`src/rtl/fifo_wr_burst.sv`:
```
`default_nettype none
// ============================================================================
// Module      : fifo_wr_burst
// Description : FIFO write-side burst controller with low/high watermark
//               hysteresis, incrementing data pattern and burst statistics.
//               Define FIFO_WR_OVF_CNT_EN to enable the dropped-write counter.
// Revision    : 1.0 - initial release
// ============================================================================
module fifo_wr_burst #(
    parameter int DATA_W    = 16,
    parameter int USEDW_W   = 8,
    parameter int LOW_WM    = 8,
    parameter int HIGH_WM   = 240,
    parameter int MAX_BURST = 0,
    parameter int DATA_INIT = 0
) (
    input  logic              clk,
    input  logic              rst,
    input  logic              en,
    input  logic              clr,
    input  logic              wrempty,
    input  logic              wrfull,
    input  logic [USEDW_W-1:0] wrusedw,
    output logic              wrreq,
    output logic [DATA_W-1:0] wrdata,
    output logic              busy,
    output logic              burst_done,
    output logic [15:0]       burst_cnt,
    output logic [15:0]       ovf_cnt
);

    localparam logic [1:0] c_IDLE = 2'd0;
    localparam logic [1:0] c_ARM  = 2'd1;
    localparam logic [1:0] c_FILL = 2'd2;

    localparam int c_WCNT_W = (MAX_BURST > 1) ? $clog2(MAX_BURST + 1) : 1;

    localparam logic [c_WCNT_W-1:0] c_MAX_BURST = c_WCNT_W'(MAX_BURST);
    localparam logic [USEDW_W-1:0]  c_LOW_WM    = USEDW_W'(LOW_WM);
    localparam logic [USEDW_W-1:0]  c_HIGH_WM   = USEDW_W'(HIGH_WM);
    localparam logic [DATA_W-1:0]   c_DATA_INIT = DATA_W'(DATA_INIT);

    logic [1:0]          r_state;
    logic [1:0]          w_state_nxt;
    logic                w_start;
    logic                w_stop;
    logic                w_accept;
    logic                w_burst_lim;
    logic [c_WCNT_W-1:0] w_word_nxt;

    logic                r_wrreq;
    logic [DATA_W-1:0]   r_wrdata;
    logic                r_busy;
    logic                r_burst_done;
    logic [15:0]         r_burst_cnt;
    logic [c_WCNT_W-1:0] r_word_cnt;

    // A write is only consumed when the FIFO is not full in the same cycle
    assign w_accept    = r_wrreq && !wrfull;
    assign w_word_nxt  = r_word_cnt + c_WCNT_W'(w_accept);
    assign w_burst_lim = (MAX_BURST != 0) && (w_word_nxt >= c_MAX_BURST);

    always_comb begin
        w_state_nxt = r_state;
        w_start     = 1'b0;
        w_stop      = 1'b0;
        case (r_state)
            c_IDLE: begin
                if (en) w_state_nxt = c_ARM;
            end
            c_ARM: begin
                if (!en) begin
                    w_state_nxt = c_IDLE;
                end else if (wrempty || (wrusedw <= c_LOW_WM)) begin
                    w_state_nxt = c_FILL;
                    w_start     = 1'b1;
                end
            end
            c_FILL: begin
                // wrusedw may lag the FIFO; wrfull is the authoritative stop
                if (wrfull || (wrusedw >= c_HIGH_WM) || !en || w_burst_lim) begin
                    w_stop      = 1'b1;
                    w_state_nxt = en ? c_ARM : c_IDLE;
                end
            end
            default: w_state_nxt = c_IDLE;
        endcase
    end

    always_ff @(posedge clk or posedge rst) begin
        if (rst) begin
            r_state <= c_IDLE;
        end else begin
            r_state <= w_state_nxt;
        end
    end

    always_ff @(posedge clk or posedge rst) begin
        if (rst) begin
            r_wrreq      <= 1'b0;
            r_wrdata     <= c_DATA_INIT;
            r_busy       <= 1'b0;
            r_burst_done <= 1'b0;
            r_burst_cnt  <= 16'h0000;
            r_word_cnt   <= '0;
        end else begin
            r_burst_done <= w_stop;
            if (w_start) begin
                r_wrreq    <= 1'b1;
                r_busy     <= 1'b1;
                r_word_cnt <= '0;
            end else begin
                if (w_stop) begin
                    r_wrreq <= 1'b0;
                    r_busy  <= 1'b0;
                end
                if (w_accept) r_word_cnt <= w_word_nxt;
            end
            // clr wins over pattern advance and burst counting
            if (clr) begin
                r_wrdata    <= c_DATA_INIT;
                r_burst_cnt <= 16'h0000;
            end else begin
                if (w_accept) r_wrdata <= r_wrdata + 1'b1;
                if (w_stop)   r_burst_cnt <= r_burst_cnt + 16'h0001;
            end
        end
    end

`ifdef FIFO_WR_OVF_CNT_EN
    logic [15:0] r_ovf_cnt;

    always_ff @(posedge clk or posedge rst) begin
        if (rst) begin
            r_ovf_cnt <= 16'h0000;
        end else if (clr) begin
            r_ovf_cnt <= 16'h0000;
        end else if (r_wrreq && wrfull && (r_ovf_cnt != 16'hFFFF)) begin
            r_ovf_cnt <= r_ovf_cnt + 16'h0001;
        end
    end

    assign ovf_cnt = r_ovf_cnt;
`else
    assign ovf_cnt = 16'h0000;
`endif

    assign wrreq      = r_wrreq;
    assign wrdata     = r_wrdata;
    assign busy       = r_busy;
    assign burst_done = r_burst_done;
    assign burst_cnt  = r_burst_cnt;

endmodule
`default_nettype wire
```
`config.mk`:
```
export PLATFORM = ihp-sg13g2
export DESIGN_NAME = fifo_wr_burst
export DESIGN_NICKNAME = d
export VERILOG_FILES = /design/src/rtl/fifo_wr_burst.sv
export SDC_FILE = /design/constraint.sdc
export NUM_CORES = 1
export LEC_CHECK = 0
export BUFFER_PORTS_ARGS = -buffer_cell sg13g2_buf_4
export CORE_MARGIN = 22
export CORE_UTILIZATION = 35
export CTS_CLUSTER_DIAMETER = 200
export CTS_CLUSTER_SIZE = 6
export DETAILED_ROUTE_END_ITERATION = 7
export PLACE_DENSITY_LB_ADDON = 0.3
export SLEW_MARGIN = 20
export SYNTH_ARGS = -nofsm -noshare
export SYNTH_HDL_FRONTEND = slang
export SYNTH_SLANG_ARGS = --single-unit
export TNS_END_PERCENT = 30
```
`constraint.sdc`:
```
create_clock -name clk -period 1.45 [get_ports clk]
set_input_delay 0 -clock clk [delete_from_list [all_inputs] [get_ports clk]]
set_output_delay 0 -clock clk [all_outputs]
set_load 0.02 [all_outputs]
```
## Yosys cells after proc, flatten, opt, wreduce, memory -nomap -nowiden

Cells that the tools add are included.

| word-level totals | value |
|---|---|
| flip-flop bits (word level) | 36 |
| input bits | 14 |
| output and inout port bits | 51 |
| logic and storage cells | 42 |

| cells by class | value |
|---|---|
| add/subtract/negate cells | 2 |
| order comparisons | 2 |
| equality and inequality tests | 5 |
| muxes and demuxes | 17 |
| reductions and logical operators | 11 |

Operator list:

| kind | count |
|---|---|
| 16-bit two-way mux | 4 |
| 16-bit by 1-bit adder with 16-bit output (second input constant) | 2 |
| 8-bit greater-or-equal comparator (second input constant) | 1 |
| 8-bit by 4-bit less-or-equal comparator with 1-bit output (second input constant) | 1 |
| 1-bit two-way mux | 8 |
| 2-bit two-way mux | 4 |
| 2-bit one-hot mux with 3 select lines | 1 |
| 2-bit nonzero test | 3 |
| 2-bit inequality test (second input constant) | 2 |
| 1-bit logical OR | 3 |
| 3-bit inequality test (second input constant) | 1 |
| 3-bit AND reduction | 1 |
| 2-bit by 1-bit equality test with 1-bit output (second input constant) | 1 |
| 2-bit equality test (second input constant) | 1 |
| 1-bit logical NOT | 2 |
| 2-bit logical NOT | 1 |
| 1-bit logical AND | 1 |

## Depth between registers and ports, before layout

| logic depth | value |
|---|---|
| word-level depth | 7 |
| depth in mapped cells | 6 |
| gate-level depth less buffers | 5 |

## Worst setup path after synthesis

Ideal clock, no wire load.

| timing path | value |
|---|---|
| kind | register to register |
| start | reg r_burst_cnt[0] (netlist: burst_cnt[0]) |
| end | reg r_burst_cnt[15] (netlist: burst_cnt[15]) |
| setup time | 0.122 ns |
| arrival | 1.132 ns |
| data required time | 1.328 ns |
| setup slack | 0.196 ns |
| stages on the path, launching flop included | 7 |
| buffers on the path | 1 |
| period minus slack after synthesis | 1.254 ns |
| cells stage by stage | dfrbpq_1 > and3_1 > and4_1 > buf_1 > nand3_1 > nor3_1 > mux2_1 |

| between the ends | value |
|---|---|
| word-level cells in the longest chain between the ends | 3 |

RTL lines:

| element | line | text |
|---|---|---|
| from (decl) | 55 | `logic [15:0] r_burst_cnt;` |
| from (signal assigned) | 125 | `if (w_stop) r_burst_cnt <= r_burst_cnt + 16'h0001;` |
| 16-bit by 1-bit adder with 16-bit output | 125 |  |
| 16-bit two-way mux | 125 |  |
| 16-bit two-way mux | 120 | `if (clr) begin` |

Every way passes these cells. The select of a mux whose other input is x is not followed.
A chain may end at the register's enable or synchronous reset.

==> impl_metrics.xml <==
<?xml version="1.0" encoding="UTF-8"?>
<metrics>
  <group name="run_status">
    <metric name="status" unit="">finished clean</metric>
  </group>
  <group name="die">
    <metric name="core.rowCount" unit="">25</metric>
    <metric name="floorplan.initialDensity" unit="%">36.1</metric>
    <metric name="tap_cell_instance_count" unit="">0</metric>
    <metric name="placeableCoreArea" unit="um2">9120</metric>
    <metric name="floorplan_die_height" unit="um">141</metric>
    <metric name="dieArea" unit="um2">19900</metric>
    <metric name="number_of_ports_placed_on_the_die_boundary" unit="">65</metric>
    <metric name="die_x" unit="um">141</metric>
  </group>
  <group name="setup_path">
    <metric name="critical_path_rt" unit="ns">1.56</metric>
    <metric name="critPathTopFamily" unit="">simple AND/OR/NAND/NOR gates</metric>
    <metric name="critPathCaptureType" unit="">register</metric>
    <metric name="critical_path_arrival" unit="ns">1.39</metric>
    <metric name="type_of_the_worst_setup_path" unit="">reg -&gt; reg</metric>
    <metric name="critPathBufInv" unit="">1</metric>
    <metric name="cp_slowest_stage_delay" unit="ns">0.27</metric>
    <metric name="setup.worst_path.start_class" unit="">register</metric>
    <metric name="timing.critical_path.cells" unit="">nand3b_1 &gt; nor4_2 &gt; buf_1 &gt; nand3_1 &gt; xor2_1 &gt; nor2_1</metric>
    <metric name="worstPathMaxFanout" unit="">6</metric>
    <metric name="critical-path-slowest-cell" unit="">nor4_2</metric>
  </group>
  <group name="drt">
    <metric name="detail_route.wl_per_cell" unit="um">24.5</metric>
    <metric name="route.detailed.vias_per_inst" unit="">5.15</metric>
    <metric name="finalWirelength" unit="mm">6.38</metric>
    <metric name="wl_metal3" unit="mm">2.71</metric>
    <metric name="ant_nets" unit="">0</metric>
    <metric name="metal2_length" unit="mm">3.63</metric>
    <metric name="tritonroute_pass_1_iters" unit="">4</metric>
    <metric name="route.detailed.drc" unit="">0</metric>
    <metric name="num_vias" unit="">1338</metric>
    <metric name="first_iter_violations" unit="">68</metric>
    <metric name="wl_metal4" unit="um">35</metric>
  </group>
  <group name="power_and_ir_drop">
    <metric name="static_leakage_power" unit="nW">327</metric>
    <metric name="power.density" unit="nW/um2">478</metric>
    <metric name="totalPowerFinal" unit="mW">2.01</metric>
    <metric name="vdd_ir_drop_max" unit="mV">2.15</metric>
  </group>
  <group name="cts">
    <metric name="cts.root.buffer_cell" unit="">buf_4</metric>
    <metric name="h-tree-depth" unit="">3</metric>
    <metric name="cts_setup_buffers" unit="">0</metric>
    <metric name="tritoncts.num_buffers" unit="">9</metric>
    <metric name="clk_transition_reported_paths" unit="ns">0.04</metric>
    <metric name="clk-insertion-delay-late" unit="ns">0.23</metric>
    <metric name="cts.sinks" unit="">36</metric>
    <metric name="clock_tree.buffer_depth" unit="">2</metric>
    <metric name="tritoncts_clock_tree" unit="">built</metric>
  </group>
  <group name="sta">
    <metric name="max_freq" unit="MHz">781</metric>
    <metric name="fin_worst_skew" unit="ns">0.00308</metric>
    <metric name="fanout_violations" unit="">0</metric>
    <metric name="timing.final.max_slew_violations" unit="">0</metric>
    <metric name="timing.final.hold_violations" unit="">0</metric>
    <metric name="setup_violation_total_in_the_final_timing_report" unit="">0</metric>
    <metric name="rsz0062_at_grt" unit="">false</metric>
    <metric name="tightestPinTransition" unit="ns">0.287</metric>
    <metric name="fin_crit_sh" unit="%">88.3</metric>
    <metric name="fin_crit" unit="ns">1.28</metric>
    <metric name="tns" unit="ns">0</metric>
    <metric name="worst_slew_margin_rel" unit="%">88.6</metric>
  </group>
  <group name="yosys">
    <metric name="netlist_top_cells_count" unit="">dfrbpq_1, nor2_1, buf_1, xor2_1, nand3_1</metric>
    <metric name="synthMostInstantiatedCell" unit="">dfrbpq_1</metric>
    <metric name="yosysWarnings" unit="">1</metric>
    <metric name="synthTopCellsByArea" unit="">dfrbpq_1, xor2_1, nor2_1, buf_1, xnor2_1</metric>
    <metric name="synth-compound-area-share" unit="%">2.76</metric>
    <metric name="yosysSeqAreaShare" unit="%">53.6</metric>
    <metric name="dominantRegCellSynth" unit="">dfrbpq_1</metric>
    <metric name="post_synth.cell_area_avg" unit="um2">17.0</metric>
    <metric name="synth_simple_gate_area_share" unit="%">23.6</metric>
    <metric name="syn-cell-area" unit="um2">3290</metric>
    <metric name="synth.lib_cells_used.distinct" unit="">25</metric>
    <metric name="synth_comb_area_leader" unit="">simple AND/OR/NAND/NOR gates</metric>
    <metric name="post_synthesis_xor_xnor_area_fraction" unit="%">13.2</metric>
    <metric name="syn_inst" unit="">193</metric>
    <metric name="synth.top_cell.area_share" unit="%">53.6</metric>
    <metric name="synth_mux_area_share" unit="%">0.552</metric>
    <metric name="synth-seq-cells" unit="">36</metric>
    <metric name="post-synth-top-area-cell" unit="">dfrbpq_1</metric>
  </group>
  <group name="finish">
    <metric name="synthToLayoutAreaGrowth" unit="%">28.0</metric>
    <metric name="layout.nets" unit="">272</metric>
    <metric name="stdcell_area" unit="um2">4210</metric>
    <metric name="drive_above_1_share" unit="%">22.7</metric>
    <metric name="insertedDiodeCount" unit="">0</metric>
  </group>
  <group name="grt">
    <metric name="total_overflow_reported_by_the_global_router" unit="">0</metric>
    <metric name="grtUsageTotal" unit="%">4.66</metric>
    <metric name="grt.metal3_usage" unit="%">7.17</metric>
    <metric name="groute.layer.metal2.usage" unit="%">12.1</metric>
    <metric name="grt.busiest_layer" unit="">Metal2</metric>
    <metric name="first_pass_grt_wire_length" unit="mm">9.73</metric>
    <metric name="number_of_antenna_violations_at_the_first_check_in_global_routing" unit="">0</metric>
    <metric name="grt_max_degree" unit="">9</metric>
    <metric name="gr-usage-metal4" unit="%">0</metric>
    <metric name="via_count_of_the_first_global_routing_pass" unit="">1408</metric>
  </group>
  <group name="run">
    <metric name="drv.max_cap_violation_count" unit="">0</metric>
  </group>
  <group name="placed_design">
    <metric name="finalWeightedCongestion" unit="">0.503</metric>
    <metric name="placedInstanceArea" unit="um2">4010</metric>
    <metric name="dp_hpwl" unit="mm">5.17</metric>
    <metric name="buffer_ports.inserted" unit="">48</metric>
  </group>
  <group name="hold_path">
    <metric name="holdCritPathClass" unit="">in -&gt; reg</metric>
  </group>
</metrics>
[kinds of logic after synthesis]
group,Yosys count
compound gates,9
simple gates,87
mux,1
other cells,1
xor+xnor,30
flops,36
buf+inv,29
[timing repair]
action	CTS	global route
resized for setup	0	0
hold buffers	3	0
hold endpoints to repair	5	0
setup endpoints to repair	0	1
[sequential cells by signal, indices dropped and copies added, names as in the netlist]
register,flops
busy,1
r_state,2
burst_cnt,16
burst_done,1
wrdata,16
[path summary, 6_finish.rpt]
check | to | from | slack (ns) | depth (start not counted)
setup / recovery | wrdata[10] | busy | 0.17 | 6
hold / removal | wrdata[0] | wrfull | 0.01 | 4
setup reg to reg | wrdata[10] | busy | 0.17 | 6
hold reg to reg | wrdata[0] | wrdata[0] | 0.35 | 2
max in group asynchronous | burst_cnt[12] | rst | 1.02 | 3
min in group asynchronous | wrdata[15] | rst | 0.13 | 2
[placed cells by master, fill, tap and decap left out, drive strengths merged, types with 8 or more instances in the layout]
master	netlist	layout
inv	7	11
xor2	22	22
buf	22	67
nand3	12	12
nand4	10	10
dfrbpq	36	36
nand2	11	11
xnor2	8	8
nor2	33	33
tielo	1	16
[metrics by stage]
stage | hold slack, ns | setup WS [ns] | instances | util, %
floorplan | 0.0871 | 0.196 | 208 | -
global placement | 0.162 | 0.206 | 244 | 43.9
detailed placement | 0.162 | 0.150 | 244 | 43.9
CTS | 0.0126 | 0.117 | 260 | 46.1
global route | 0.00704 | 0.0349 | 260 | 46.1
finish | 0.0111 | 0.169 | 260 | 46.1
[area by class of cell]
class                   instances  area (um2)
inverters                       7        38.1
fillers                       572        4910
tie cells                      16         116
multi-input cells             127        1320
repair buffers                 61         818
clock buffers                   9         131
flip-flops and latches         36        1760
clock inverters                 4        21.8
[layer usage]
metal	part of all wire, %	vias to the layer above
Metal1	-	765
Metal3	42	10
Metal4	0.55	0
Metal2	57	563
Metal5	0	-
[worst reg2reg max path: cells and delay by family, from the launching register on]
| kind | cells | stage delay [ns] |
|---|---|---|
| AND/OR/NAND/NOR | 4 | 0.64 |
| flip-flops | 1 | 0.22 |
| buffers and inverters | 1 | 0.18 |
| XOR/XNOR | 1 | 0.12 |
[power by group]
part	internal, mW	switching [mW]
logic	0.0649	0.0882
clock network	0.235	0.240
registers	1.37	0.0128
total	1.67	0.341
No activity file was read; power rests on OpenSTA's default activity.
